<file path="src/rtl/lfsr_gen_if.sv">
// lfsr_gen_if
//   Control/status bundle for the lfsr_gen block. The master side (the user of
//   the generator) drives the shift/load/mode controls and the seed; the slave
//   side (lfsr_gen) returns the registered state and the period-measurement
//   results.
//
//   Signals:
//     sh_en    shift enable, one state advance per cycle while high
//     load     load seed_in as the new state and start state
//     seed_in  seed value used by load (WIDTH bits)
//     mode     feedback form select, 0 = Fibonacci, 1 = Galois
//     q_out    current LFSR state (WIDTH bits)
//     ticks    shifts taken since the start state (CNT_W bits)
//     max_tick one-cycle pulse when the state returns to the start state
//     period   last measured period, 0 until the first wrap (CNT_W bits)
//     lockup   one-cycle pulse when a zero seed was replaced by the reset seed
interface lfsr_gen_if #(
  parameter int WIDTH = 16,
  parameter int CNT_W = 16
);

  logic             sh_en;
  logic             load;
  logic [WIDTH-1:0] seed_in;
  logic             mode;
  logic [WIDTH-1:0] q_out;
  logic [CNT_W-1:0] ticks;
  logic             max_tick;
  logic [CNT_W-1:0] period;
  logic             lockup;

  modport master (
    output sh_en, load, seed_in, mode,
    input  q_out, ticks, max_tick, period, lockup
  );

  modport slave (
    input  sh_en, load, seed_in, mode,
    output q_out, ticks, max_tick, period, lockup
  );

endinterface

</file>
<file path="src/rtl/lfsr_gen.sv">
// lfsr_gen
//   Parametrised linear feedback shift register with runtime selection between
//   Fibonacci and Galois feedback, a guarded seed load and a period meter.
//   The period meter counts shifts since the "start" state (the last loaded
//   seed, the reset seed, or the state at which the feedback mode was last
//   switched) and latches the count when the sequence comes back to it.
//
//   Ports:
//     clk    system clock, rising edge
//     rst_n  asynchronous active-low reset, synchronous release expected
//     bus    lfsr_gen_if slave modport carrying sh_en, load, seed_in, mode
//            (inputs) and q_out, ticks, max_tick, period, lockup (outputs)
//
//   Parameters:
//     WIDTH     state width, 3..32
//     FIB_TAPS  Fibonacci tap mask, bit i set means state bit i feeds the XOR
//     GAL_POLY  Galois polynomial mask for the left-shift form, bit 0 set
//     SEED      reset state and replacement for an all-zero load, nonzero
//     CNT_W     width of ticks/period, at least WIDTH
module lfsr_gen #(
  parameter int               WIDTH    = 16,
  parameter logic [WIDTH-1:0] FIB_TAPS = 16'hB400,
  parameter logic [WIDTH-1:0] GAL_POLY = 16'h6801,
  parameter logic [WIDTH-1:0] SEED     = 16'h0001,
  parameter int               CNT_W    = 16
) (
  input  logic        clk,
  input  logic        rst_n,
  lfsr_gen_if.slave   bus
);

  logic [WIDTH-1:0] state;
  logic [WIDTH-1:0] start;
  logic [CNT_W-1:0] ticks;
  logic [CNT_W-1:0] period;
  logic             max_tick;
  logic             lockup;
  logic             mode_q;

  logic [WIDTH-1:0] fib_next;
  logic [WIDTH-1:0] gal_next;
  logic [WIDTH-1:0] shift_next;
  logic [WIDTH-1:0] load_value;
  logic             seed_zero;
  logic             mode_change;
  logic [CNT_W-1:0] ticks_inc;

  // Both feedback forms are computed every cycle; the registered mode picks
  // one. A mode switch is only acted on through mode_q, so the switch cycle
  // itself never shifts with a half-changed feedback selection.
  assign fib_next   = {state[WIDTH-2:0], ^(state & FIB_TAPS)};
  assign gal_next   = {state[WIDTH-2:0], 1'b0} ^ ({WIDTH{state[WIDTH-1]}} & GAL_POLY);
  assign shift_next = mode_q ? gal_next : fib_next;

  // An all-zero seed would lock the register up forever, so it is swapped for
  // the reset seed and flagged.
  assign seed_zero   = (bus.seed_in == '0);
  assign load_value  = seed_zero ? SEED : bus.seed_in;
  assign mode_change = bus.sh_en && (bus.mode != mode_q);

  // Saturating increment shared by the running tick count and the latched
  // period, so a sequence longer than the counter reports all-ones.
  assign ticks_inc = (ticks == '1) ? ticks : ticks + CNT_W'(1);

  // Priority per cycle: load, then mode change, then shift, else hold.
  // Pulse outputs default low every cycle so they can never be held.
  always_ff @(posedge clk or negedge rst_n) begin
    if (!rst_n) begin
      state    <= SEED;
      start    <= SEED;
      ticks    <= '0;
      period   <= '0;
      max_tick <= 1'b0;
      lockup   <= 1'b0;
      mode_q   <= 1'b0;
    end else begin
      mode_q   <= bus.mode;
      max_tick <= 1'b0;
      lockup   <= 1'b0;
      if (bus.load) begin
        state  <= load_value;
        start  <= load_value;
        ticks  <= '0;
        lockup <= seed_zero;
      end else if (mode_change) begin
        // Re-arm the period meter from wherever the sequence currently is,
        // since the new feedback form walks a different cycle.
        start <= state;
        ticks <= '0;
      end else if (bus.sh_en) begin
        state <= shift_next;
        if (shift_next == start) begin
          ticks    <= '0;
          period   <= ticks_inc;
          max_tick <= 1'b1;
        end else begin
          ticks <= ticks_inc;
        end
      end
    end
  end

  assign bus.q_out    = state;
  assign bus.ticks    = ticks;
  assign bus.period   = period;
  assign bus.max_tick = max_tick;
  assign bus.lockup   = lockup;

endmodule

</file>
<file path="src/flat_wrapper.sv">
// flat-port wrapper written by rule: the top's interface ports become plain ports
module lfsr_gen_flat 
#(
  parameter int               WIDTH    = 16,
  parameter logic [WIDTH-1:0] FIB_TAPS = 16'hB400,
  parameter logic [WIDTH-1:0] GAL_POLY = 16'h6801,
  parameter logic [WIDTH-1:0] SEED     = 16'h0001,
  parameter int               CNT_W    = 16
)
  (clk, rst_n, bus_sh_en, bus_load, bus_seed_in, bus_mode, bus_q_out, bus_ticks, bus_max_tick, bus_period, bus_lockup);
  lfsr_gen_if #(.WIDTH(WIDTH), .CNT_W(CNT_W)) bus_i ();
  input  logic clk;
  input  logic rst_n;
  input wire logic [$bits(bus_i.sh_en)-1:0] bus_sh_en;
  input wire logic [$bits(bus_i.load)-1:0] bus_load;
  input wire logic [$bits(bus_i.seed_in)-1:0] bus_seed_in;
  input wire logic [$bits(bus_i.mode)-1:0] bus_mode;
  output wire logic [$bits(bus_i.q_out)-1:0] bus_q_out;
  output wire logic [$bits(bus_i.ticks)-1:0] bus_ticks;
  output wire logic [$bits(bus_i.max_tick)-1:0] bus_max_tick;
  output wire logic [$bits(bus_i.period)-1:0] bus_period;
  output wire logic [$bits(bus_i.lockup)-1:0] bus_lockup;
  assign bus_i.sh_en = bus_sh_en;
  assign bus_i.load = bus_load;
  assign bus_i.seed_in = bus_seed_in;
  assign bus_i.mode = bus_mode;
  assign bus_q_out = bus_i.q_out;
  assign bus_ticks = bus_i.ticks;
  assign bus_max_tick = bus_i.max_tick;
  assign bus_period = bus_i.period;
  assign bus_lockup = bus_i.lockup;
  lfsr_gen #(.WIDTH(WIDTH), .FIB_TAPS(FIB_TAPS), .GAL_POLY(GAL_POLY), .SEED(SEED), .CNT_W(CNT_W)) u_core (.clk(clk), .rst_n(rst_n), .bus(bus_i));
endmodule
</file>
<file path="config.mk">
export PLATFORM = asap7
export DESIGN_NAME = lfsr_gen_flat
export DESIGN_NICKNAME = d
export VERILOG_FILES = /design/src/rtl/lfsr_gen_if.sv /design/src/rtl/lfsr_gen.sv /design/src/flat_wrapper.sv
export SDC_FILE = /design/constraint.sdc
export NUM_CORES = 1
export LEC_CHECK = 0
export ABC_AREA = 1
export BUFFER_PORTS_ARGS = -buffer_cell BUFx2_ASAP7_75t_R
export CAP_MARGIN = 25
export CORE_AREA = 1 1 12 12.2
export CORNER = BC
export CTS_BUF_LIST = BUFx16f_ASAP7_75t_R
export CTS_CLUSTER_SIZE = 30
export DETAILED_ROUTE_END_ITERATION = 10
export DIE_AREA = 0 0 13 13.2
export PLACE_DENSITY = 0.83
export SLEW_MARGIN = 20
export SYNTH_ARGS = -nofsm -noshare
export SYNTH_HDL_FRONTEND = slang
export SYNTH_SLANG_ARGS = --single-unit
</file>
<file path="constraint.sdc">
# times in ps, capacitances in fF
create_clock -name clk -period 210 [get_ports clk]
set_input_delay 0 -clock clk [delete_from_list [all_inputs] [get_ports clk]]
set_output_delay 0 -clock clk [all_outputs]
set_load 1 [all_outputs]
</file>
; Yosys cells after proc, flatten, opt, wreduce, memory -nomap -nowiden
; Cells that the tools add are included.
[word_totals]
ff_bits = 67
inputBits = 21
out_inout_bits = 50
elab_cells = 40
[op_classes]
n_addsub = 1
n_eq_ne = 4
n_mux = 17
n_bitwise = 3
reduce_logical = 8
[op_table]
columns = op, count
row1 = 2-to-1 mux 16 bit, 12
row2 = adder 16 x 1 -> 16 bit (second input constant), 1
row3 = == test 16 bit, 1
row4 = == test 16 bit (second input constant), 1
row5 = logical NOT 16 bit, 1
row6 = parity 16 bit, 1
row7 = XOR 16 x 15 -> 16 bit, 1
row8 = 2-to-1 mux 1 bit, 5
row9 = AND reduction 4 bit, 1
row10 = nonzero test 2 bit, 2
row11 = nonzero test 3 bit, 1
row12 = != test 2 bit (second input constant), 1
row13 = inverter 1 bit, 2
row14 = AND reduction 2 bit, 1
row15 = logical AND 1 bit, 1
row16 = != test 1 bit, 1

; Logic depth before layout (Yosys ltp)
; Gate-level depths: netlist (run 1).
[depth]
depth_word = 7
depth_mapped = 12
depth_no_buf = 10

; Least setup slack after synthesis (run 1)
; Ideal clock, no wire load.
[synth_timing]
path_kind = register to register
startpoint = register u_core.state[15] (netlist: u_core.bus.q_out[15])
endpoint = register u_core.period[12] (netlist: u_core.bus.period[12])
setup_ps = 15.0
t_arrival_ps = 209.0
path_slack_ps = -14.0
stages_incl_launch_ff = 11
n_path_buf = 2
path_cell_list = DFFASRHQNx1 > BUFx6f > XOR2x1 > OR2x2 > AOI21x1 > XNOR2x1 > INVx1 > NOR3x2 > BUFx12f > NAND2x1 > NAND2x1
[synth_between]
elab_chain_len = 4
word_cells_on_any_way = 5
cone_classes = eq/ne: 1 / mux: 1 / bitwise: 1 / reduce/logical: 2
[synth_rtl]
columns = element, line_no
row1 = start: declaration, lfsr_gen.sv:32  ; logic [WIDTH-1:0] state;
row2 = start signal: assignment, lfsr_gen.sv:81  ; state <= load_value;
row3 = start signal: assignment, lfsr_gen.sv:91  ; state <= shift_next;
row4 = parity 16 bit or XOR 16 x 15 -> 16 bit (tied branches), "lfsr_gen.sv:51, lfsr_gen.sv:52"
row5 = 2-to-1 mux 16 bit (*), lfsr_gen.sv:53  ; assign shift_next = mode_q ? gal_next : fib_next;
row6 = == test 16 bit (*), lfsr_gen.sv:92  ; if (shift_next == start) begin
row7 = AND reduction 4 bit (no line) (*), --
row8 = end signal: assignment, lfsr_gen.sv:94  ; period <= ticks_inc;
row9 = end: declaration, lfsr_gen.sv:35  ; logic [CNT_W-1:0] period;
; Every way passes the cells marked *; elsewhere a longest branch is shown, timed or not.
; A chain may end at the register's enable or synchronous reset.

; Worst setup path after layout (run 1)
[layout_timing]
startpoint = register u_core.state[15] (netlist: u_core.bus.q_out[15])
endpoint = register u_core.period[7] (netlist: u_core.bus.period[7])
; Same word-level chain as after synthesis.

==> run_results.csv, run 1 <==
group,metric,value,unit
timing,finClkSkew,3.58,ps
timing,post-route-period-util,107,%
logic_synthesis,postSynthAreaPerCell,0.131,sq um
layout,seq_area,25.4,sq um
logic_synthesis,yosys_warnings,1,
critical_path,arrival,246,ps
global_routing,grtUsageTotal,9.23,%
die,placementRows,41,
pwr,switching_share,32.0,%
detailed_routing,wl,1270,um
timing,fin_ws,-14.9,ps
critical_path,end_kind,"register",
pwr,seq_power_share,28.6,%
pwr,p_total,0.00135,W
run_status,violations,"setup timing",
layout,final_nets,687,
timing,setup_viol,32,
placed_design,port_buffers,70,
global_routing,grt_pass1_vias,4424,
critical_path,startpoint_type,"register",
detailed_routing,wl_per_cell,1.69,um
detailed_routing,drc,0,
die,core_area,121,sq um
critical_path,cp.required,231,ps
die,dieHeight,13.2,um
run_status,status,"finished with violations",
timing,hold_viol_final,0,
flow_run,maxCapViolCount,0,
timing,max_freq,4.45,GHz
layout,postLayoutCoreUtil,65.7,%
cts,numCtsBuffers,9,
critical_path,path_class,"reg -> reg",
logic_synthesis,syn_inst,471,
pwr,p_per_area,16900,nW/um^2
placed_design,placedCellCount,715,
pwr,pwr-share-comb,23.8,%
pwr,p_sw,0.000430,W
global_routing,grt_max_degree,34,
layout,drive_above_1_share,31.1,%
detailed_routing,drt-vias-per-instance,6.08,
layout,diodes,0,
timing,tightest_slew,78.4,ps
layout,finalNonFillerCells,753,
cts,clkTransAtPathRegs,9,ps
cts,clkLatencyLatePin,37,ps
pwr,leakagePower,42.9,nW
pwr,ir_worst_vdd,9.42,mV
global_routing,grt_pass1_wl,2070,um
logic_synthesis,ys_seq_area_share,41.2,%
placed_design,gp_congestion,0.530,
layout,multi_input_area,30.5,sq um
cts,htreeDepth,3,
die,die-area,172,sq um
cts,cts_buffer_depth,2,
placed_design,hpwl,946,um
critical_path,crit_fanout,6,
logic_synthesis,synthFlopType,"DFFASRHQNx1",
timing,drv_slew,0,
detailed_routing,antenna_left,0,
die,initial_utilization,50.8,%
logic_synthesis,ys_ff_latch,67,
global_routing,overflow,0,
detailed_routing,drt_pre_antenna_iters,4,
die,ios,71,
die,die_x,13,um
cts,cts_root_buf,"BUFx16f",
worst_hold_path,hp-class,"in -> reg",
cts,cts_tree,"done",
timing,rsz0062_at_grt,"yes",
pwr,p_int,0.000915,W
layout,syn_to_final_growth,29.4,%
cts,cts.sinks,67,
logic_synthesis,ys_types,34,
layout,n_fill_cell,572,
logic_synthesis,syn_area,61.6,sq um
timing,slew_headroom,75.5,%
pwr,power.share.clock,47.6,%
logic_synthesis,async_flop_share,100,%
detailed_routing,via_count,4576,
timing,finalCriticalPeriod,225,ps
detailed_routing,first_iter_violations,81,
-- registers in the layout, summed over array words and instances (netlist names) --
signal	count
u_core.start	16
u_core.bus.max_tick	1
u_core.bus.q_out	16
u_core.bus.period	16
u_core.bus.ticks	16
u_core.mode_q	1
u_core.bus.lockup	1
-- layout make-up --
type | count | share of cell area (%)
Multi-Input combinational cell | 292 | 38.3
Sequential cell | 67 | 31.9
Timing Repair Buffer | 133 | 13.5
Inverter | 96 | 5.41
Tie cell | 67 | 3.68
Clock buffer | 9 | 3.62
Tap cell | 82 | 3.00
Clock inverter | 7 | 0.677
-- critical path, stage by stage, from the launching register on --
cell and delay (ps):
DFFASRHQNx1 45, BUFx3 18, XOR2x1 21, AOI21x1 15, XOR2x2 29, NOR2x2 12, NAND3x2 25, BUFx6f 21
OAI21x1 9, NAND2x1 10
-- through the flow --
| stage | setup WS (ps) | TNS [ps] | hold slack (ps) | area, sq um |
|---|---|---|---|---|
| detailed placement | -13.1 | -361 | 3.12 | 74.2 |
| floorplan | -13.4 | -257 | -25.8 | 64.5 |
| finish | -14.9 | -353 | 2.06 | 79.7 |
| CTS | -13.0 | -387 | 0.688 | 79.2 |
| global placement | -7.09 | -160 | 2.77 | 74.2 |
| global route | -21.9 | -558 | 1.71 | 79.7 |
-- power groups by stage --
stage | logic [W] | clock network, W | registers [W]
floorplan | 0.000226 | 0 | 0.000391
global placement | 0.000305 | 0 | 0.000390
detailed placement | 0.000308 | 0 | 0.000391
CTS | 0.000316 | 0.000642 | 0.000386
global route | 0.000336 | 0.000658 | 0.000387
finish | 0.000320 | 0.000640 | 0.000385
-- metal layers --
layer  up-vias  wire [um]  track usage, %
M7           -          0               0
M6           0          0               0
M5           0         55            3.23
M4          59        138            2.41
M3         289        629            18.3
M2        2459        447            21.5
M1        1769          -               -
-- cells by family (layout without fill, tap and decap cells) --
family,count (synthesis),in the layout,share of synthesized area [%]
buffers and inverters,112,245,9.54
and+or+nand+nor,150,151,23.2
other,1,67,0.0710
DFF,67,67,41.2
xor gates and xnor gates,24,24,6.30
AOI/OAI and AO/OA,117,117,19.7
-- layout by cell type (no fill, tap or decap), types with 5 or more instances in the layout --
| cell type | netlist | layout |
|---|---|---|
| AND2x2 | 19 | 19 |
| AO21x1 | 58 | 58 |
| AOI21x1 | 11 | 11 |
| BUFx16f | 0 | 9 |
| BUFx2 | 11 | 88 |
| BUFx3 | 1 | 38 |
| BUFx6f | 3 | 6 |
| DFFASRHQNx1 | 67 | 67 |
| INVx1 | 91 | 90 |
| INVx2 | 4 | 6 |
| NAND2x1 | 64 | 62 |
| NAND2x2 | 2 | 5 |
| NOR2x1 | 46 | 46 |
| OAI21x1 | 39 | 39 |
| TIEHIx1 | 1 | 67 |
| XOR2x2 | 19 | 19 |
-- path summary, 6_finish.rpt --
kind | cells past startpoint | startpoint | to | slack [ps]
worst max-delay path | 9 | u_core.bus.q_out[15] | u_core.bus.period[7] | -15
worst min-delay path | 4 | bus_seed_in[12] | u_core.bus.q_out[12] | 2
worst max register to register | 9 | u_core.bus.q_out[15] | u_core.bus.period[7] | -15
worst min register to register | 1 | u_core.start[0] | u_core.start[0] | 44
max in group asynchronous | 5 | rst_n | u_core.bus.ticks[13] | 166
min in group asynchronous | 5 | rst_n | u_core.bus.q_out[0] | 12
-- cell usage after synthesis (4+ instances only) --
| cell type | count | area share (%) |
|---|---|---|
| INVx2 | 4 | 0.38 |
| NOR2x1 | 46 | 6.5 |
| AO21x1 | 58 | 8.2 |
| AND2x2 | 19 | 2.7 |
| AOI21x1 | 11 | 2.1 |
| OAI21x1 | 39 | 7.4 |
| XOR2x2 | 19 | 4.9 |
| INVx1 | 91 | 6.5 |
| BUFx2 | 11 | 1.3 |
| NAND2x1 | 64 | 9.1 |
| AND3x1 | 4 | 0.57 |
| DFFASRHQNx1 | 67 | 41 |
-- repair_timing --
action	4_1_cts	5_1_grt
hold endpoints to repair	30	0
setup buffers	0	1
hold buffers	18	0
setup endpoints to repair	32	33
gates cloned	1	2
resized for setup	4	10
pin swaps	2	16
No activity file was read; power rests on OpenSTA's default activity.
==> inputs of run 2 (changes only) <==
Settings changed: BUFFER_PORTS_ARGS -buffer_cell BUFx2_ASAP7_75t_R to -buffer_cell BUFx4_ASAP7_75t_R, CORE_AREA 1 1 12 12.2 to 1 1 15.5 15.7, DIE_AREA 0 0 13 13.2 to 0 0 16.5 16.7, PLACE_DENSITY 0.83 to 0.56.
==> run 2 against run 1 <==
Against the previous run: the flow still finishes with violations (setup timing); clock skew up 0.31 ps; clock-buffer cell count unchanged; non-clock buffer count up 14; routed wire length up 8.7%; critical path type unchanged.
==> run_results.csv, run 2 (synthesized netlist as in run 1, its figures left out) <==
group,metric,value,unit
pwr,power.share.clock,46.1,%
critical_path,critPathBufInv,2,
timing,setup_viol,32,
timing,tightest_slew,194,ps
cts,numCtsBuffers,9,
global_routing,grt_pass1_vias,4483,
timing,fin_ws,-7.66,ps
critical_path,r2r-end,"u_core.bus.ticks[10]",
layout,final_nets,700,
critical_path,startpoint_type,"register",
detailed_routing,via_count,4553,
detailed_routing,first_iter_violations,122,
detailed_routing,antenna_left,0,
run_status,status,"finished with violations",
pwr,ir_worst_vdd,5.62,mV
detailed_routing,wl_per_cell,1.74,um
global_routing,grtUsageTotal,6.38,%
critical_path,max_stage_delay,48,ps
critical_path,ff2ff_setup_slack,-8,ps
critical_path,r2r_cells,11,
critical_path,r2r-start,"u_core.bus.q_out[15]",
cts,clkTransAtPathRegs,8,ps
timing,rsz0062_at_grt,"yes",
critical_path,end_kind,"register",
pwr,seq_power_share,28.3,%
critical_path,arrival,240,ps
layout,multi_input_area,30.4,sq um
die,core_area,211,sq um
layout,drive_above_1_share,32.3,%
die,initial_utilization,29.2,%
timing,drv_slew,0,
die,ios,71,
cts,clkLatencyLatePin,38,ps
critical_path,crit_fanout,5,
die,die_x,16.5,um
timing,max_freq,4.59,GHz
pwr,switching_share,31.3,%
pwr,leakagePower,47.3,nW
flow_run,maxCapViolCount,0,
critical_path,critical_path_cell_count,11,
critical_path,cp-startpoint,"u_core.bus.q_out[15]",
pwr,p_int,0.000938,W
run_status,violations,"setup timing",
timing,slew_headroom,39.5,%
timing,finalSetupTns,-197,ps
pwr,p_sw,0.000428,W
placed_design,post-place-ws,-7.39,ps
layout,seq_area,25.4,sq um
die,dieHeight,16.7,um
layout,layout_common_cells,"91 x INVx1, 70 x BUFx4, 67 x DFFASRHQNx1, 67 x TIEHIx1, 63 x NAND2x1",
global_routing,grt_pass1_wl,2230,um
cts,cts_buffer_depth,2,
die,placementRows,54,
critical_path,path_cells,"BUFx6f -> NOR2x2 -> NAND2x1 -> AOI21x1 -> NOR2x1 -> NAND2x1 -> NOR2x2 -> NAND3x2 -> NAND2x2 -> BUFx6f -> OAI21x1",
layout,diodes,0,
critical_path,crit_path_top_delay_cell,"DFFASRHQNx1",
timing,finalCriticalPeriod,218,ps
timing,hold_viol_final,0,
timing,finClkSkew,3.90,ps
detailed_routing,drt_pre_antenna_iters,2,
placed_design,gp_congestion,0.561,
cts,cts.sinks,67,
cts,cts_root_buf,"BUFx16f",
critical_path,path_class,"reg -> reg",
placed_design,port_buffers,70,
timing,post-route-period-util,104,%
cts,cts_tree,"done",
layout,syn_to_final_growth,36.3,%
detailed_routing,drt-vias-per-instance,5.75,
pwr,p_per_area,16300,nW/um^2
detailed_routing,drc,0,
layout,n_fill_cell,1054,
worst_hold_path,hp-class,"in -> reg",
critical_path,endpoint,"u_core.bus.ticks[10]",
global_routing,overflow,0,
die,die-area,276,sq um
global_routing,grt_max_degree,47,
critical_path,critPathTopFamily,"simple AND/OR/NAND/NOR gates",
pwr,pwr-share-comb,25.7,%
timing,holdWs,3.07,ps
detailed_routing,wl,1380,um
placed_design,hpwl,1040,um
critical_path,cp.required,232,ps
layout,final_common_cell,"INVx1",
cts,htreeDepth,3,
[run 2: changes by cell type in the layout (fill, tap and decap cells not counted), moves of 3 or more]
cell	change
BUFx2	-73
BUFx3	+11
BUFx4	+70
BUFx6f	+7
INVx2	+3
[run 2: power groups by stage]
stage	Clock, W	Combinational [W]	Sequential (W)
3_3_place_gp	0	0.000332	0.000391
6_report	0.000630	0.000351	0.000386
4_1_cts	0.000638	0.000350	0.000386
3_5_place_dp	0	0.000333	0.000392
2_1_floorplan	0	0.000226	0.000391
5_1_grt	0.000654	0.000367	0.000388
[run 2: how the worst min path moves through the flow]
stage	start	end	depth (start not counted)	slack [ps]
after floorplan	rst_n	u_core.bus.q_out[0]	0	-26
after global placement	bus_mode	u_core.mode_q	1	8
after detailed placement	bus_mode	u_core.mode_q	1	8
after CTS	bus_seed_in[4]	u_core.bus.lockup	4	0.7
after global routing	bus_seed_in[4]	u_core.bus.lockup	4	2
final	bus_seed_in[4]	u_core.bus.lockup	4	3
[run 2: cell type report]
class | instances | area share, %
Multi-Input combinational cell | 291 | 36.2
Sequential cell | 67 | 30.3
Timing Repair Buffer | 147 | 17.2
Inverter | 96 | 5.12
Tap cell | 108 | 3.75
Tie cell | 67 | 3.49
Clock buffer | 9 | 3.44
Clock inverter | 7 | 0.538
[run 2: timing repair]
item,CTS,global route
setup buffers,6,0
hold endpoints to repair,56,0
hold buffers,15,0
pin swaps,6,9
cloned,2,0
resized for setup,10,3
setup endpoints to repair,32,33
[run 2: tightest hold or removal path, cell delays in order]
cell and delay [ps]:
BUFx4 15, NOR2x1 6, AND5x1 16, AND2x2 15
[run 2: through the flow]
step | cells | util (%) | total power [W] | instance area [sq um]
2_1_floorplan | 537 | - | 0.000617 | 64.5
3_3_place_gp | 753 | 37.1 | 0.000723 | 78.4
3_5_place_dp | 753 | 37.1 | 0.000725 | 78.4
4_1_cts | 792 | 39.7 | 0.00137 | 83.8
5_1_grt | 792 | 39.8 | 0.00141 | 83.9
6_report | 792 | 39.8 | 0.00137 | 83.9
[run 2: layer usage]
| metal | track usage (%) | up-vias | wire [um] |
|---|---|---|---|
| M3 | 12.8 | 200 | 689 |
| M2 | 14.2 | 2518 | 541 |
| M4 | 2.42 | 39 | 115 |
| M7 | 0 | - | 0 |
| M6 | 0 | 0 | 0 |
| M1 | - | 1796 | - |
| M5 | 1.73 | 0 | 34 |
==> inputs of run 3 (changes only) <==
Settings changed: CELL_PAD_IN_SITES_DETAIL_PLACEMENT set to 0, CELL_PAD_IN_SITES_GLOBAL_PLACEMENT set to 2, CORE_AREA 1 1 15.5 15.7 to 1 1 14.6 14.8, DIE_AREA 0 0 16.5 16.7 to 0 0 15.6 15.8, PLACE_DENSITY 0.56 to 0.83.
==> run 3 against run 2 <==
Against the previous run: the run still ends with setup timing unresolved; largest cell class unchanged; worst setup slack gained 1.1 ps; clock-buffer cell count did not move; global-route usage rose by 0.69 points; register-to-register slack about the same; sequential power hardly changed; power fell by 1.3%; fmax rose by 0.53%; non-clock buffer count shrank 5; via count decreased by 1.1%; first-iteration DRC count shrank 32%; sequential cell count unchanged.
==> run_results.csv, run 3 (synthesized netlist as in run 1, its figures left out) <==
group,metric,value,unit
detailed_routing,wl_per_cell,1.76,um
die,die-area,246,sq um
detailed_routing,via_count,4503,
layout,drive_above_1_share,31.1,%
cts,cts_buffer_depth,2,
placed_design,port_buffers,70,
critical_path,path_cells,"BUFx3 -> XOR2x1 -> AOI21x1 -> XOR2x2 -> NOR2x2 -> NAND3x2 -> NAND2x2 -> BUFx6f -> OAI21x1",
layout,layout_common_cells,"94 x INVx1, 70 x BUFx4, 67 x DFFASRHQNx1, 67 x TIEHIx1, 64 x NAND2x1",
timing,finalSetupTns,-142,ps
layout,syn_to_final_growth,34.6,%
cts,htreeDepth,3,
timing,drv_slew,0,
cts,numCtsBuffers,9,
critical_path,max_stage_delay,44,ps
cts,cts.sinks,67,
timing,post-route-period-util,103,%
critical_path,startpoint_type,"register",
pwr,p_per_area,16300,nW/um^2
layout,final_common_cell,"INVx1",
detailed_routing,dr_wl_m4,79,um
detailed_routing,drt-vias-per-instance,5.78,
critical_path,cp.required,232,ps
cts,clkLatencyLatePin,38,ps
timing,tightest_slew,155,ps
cts,cts_root_buf,"BUFx16f",
layout,final_nets,695,
detailed_routing,drt_pre_antenna_iters,3,
detailed_routing,antenna_left,0,
die,ios,71,
layout,n_fill_cell,972,
die,core_area,183,sq um
layout,seq_area,25.4,sq um
detailed_routing,wl,1370,um
global_routing,grt_pass1_vias,4483,
cts,cts_tree,"done",
global_routing,overflow,0,
run_status,status,"finished with violations",
placed_design,gp_congestion,0.541,
worst_hold_path,hp-class,"in -> reg",
global_routing,grt_max_degree,44,
timing,holdWs,4.16,ps
critical_path,arrival,238,ps
detailed_routing,wl_m3,678,um
critical_path,critPathBufInv,2,
die,initial_utilization,33.7,%
timing,max_freq,4.62,GHz
detailed_routing,m2Wirelength,557,um
critical_path,end_kind,"register",
critical_path,crit_path_top_delay_cell,"DFFASRHQNx1",
run_status,violations,"setup timing",
layout,diodes,0,
placed_design,hpwl,1030,um
global_routing,grt_pass1_wl,2180,um
pwr,leakagePower,46.3,nW
timing,setup_viol,32,
timing,rsz0062_at_grt,"yes",
pwr,ir_worst_vdd,5.31,mV
layout,postLayoutCoreUtil,45.3,%
global_routing,grtUsageTotal,7.07,%
timing,finClkSkew,3.74,ps
timing,slew_headroom,51.4,%
critical_path,crit_fanout,5,
die,dieHeight,15.8,um
timing,hold_viol_final,0,
die,die_x,15.6,um
cts,clkTransAtPathRegs,8,ps
die,placementRows,50,
critical_path,critPathTopFamily,"XOR/XNOR gates",
detailed_routing,first_iter_violations,83,
detailed_routing,drc,0,
layout,multi_input_area,30.3,sq um
timing,fin_ws,-6.52,ps
timing,finalCriticalPeriod,217,ps
critical_path,path_class,"reg -> reg",
flow_run,maxCapViolCount,0,
## run 3: area by class of cell
| class | instances | share of cell area (%) |
|---|---|---|
| tap | 100 | 3.52 |
| sequential | 67 | 30.6 |
| clock buffer | 9 | 3.48 |
| clock inverter | 7 | 0.440 |
| multi-input combinational | 291 | 36.5 |
| inverter | 96 | 5.21 |
| tie | 67 | 3.54 |
| timing repair buffer | 142 | 16.6 |
## run 3: through the flow
step	cells	total power, W	setup slack (ps)	cell area (sq um)
2_1_floorplan	537	0.000617	-13.4	64.5
3_5_place_dp	744	0.000724	-6.15	77.9
5_1_grt	779	0.00139	-13.8	82.9
6_report	779	0.00135	-6.52	82.9
4_1_cts	777	0.00136	-5.48	82.6
3_3_place_gp	744	0.000722	-4.01	77.9
## run 3: worst reg2reg max path, stage by stage (launching register included)
cell and delay (ps):
DFFASRHQNx1 44, BUFx3 18, XOR2x1 21, AOI21x1 15, XOR2x2 29, NOR2x2 12
NAND3x2 19, NAND2x2 15, BUFx6f 18, OAI21x1 12
## run 3: path summary, 6_finish.rpt
kind                                 startpoint                  end  slack [ps]  depth (start not counted)
max in group asynchronous                 rst_n        u_core.mode_q         116                          6
max reg2reg                u_core.bus.q_out[15]  u_core.bus.ticks[0]          -7                          9
max                        u_core.bus.q_out[15]  u_core.bus.ticks[0]          -7                          9
min                                    bus_load     u_core.start[13]           4                          3
min in group asynchronous                 rst_n      u_core.start[0]          11                          5
min reg2reg                     u_core.start[0]      u_core.start[0]          44                          1
## run 3: layer usage
layer,up-vias,GRT usage (%),share of wire [%]
M1,1785,-,-
M2,2481,15.8,41
M3,179,14.3,49
M4,58,1.78,5.8
M5,0,2.63,4.1
M6,0,0,0
M7,-,0,0
## run 3: repair_timing
action	in CTS	in global routing
hold endpoints to repair	54	0
gates cloned	0	1
hold buffers	16	0
gates resized for setup	4	6
endpoints found under the setup margin	30	32
setup buffers	1	1
pin swaps	2	0
## run 3: power by group
| part | switching, W | internal (W) | leakage [nW] |
|---|---|---|---|
| Clock | 0.000220 | 0.000397 | 3.11 |
| Sequential | 0.0000261 | 0.000359 | 7.19 |
| Combinational | 0.000170 | 0.000176 | 36.0 |
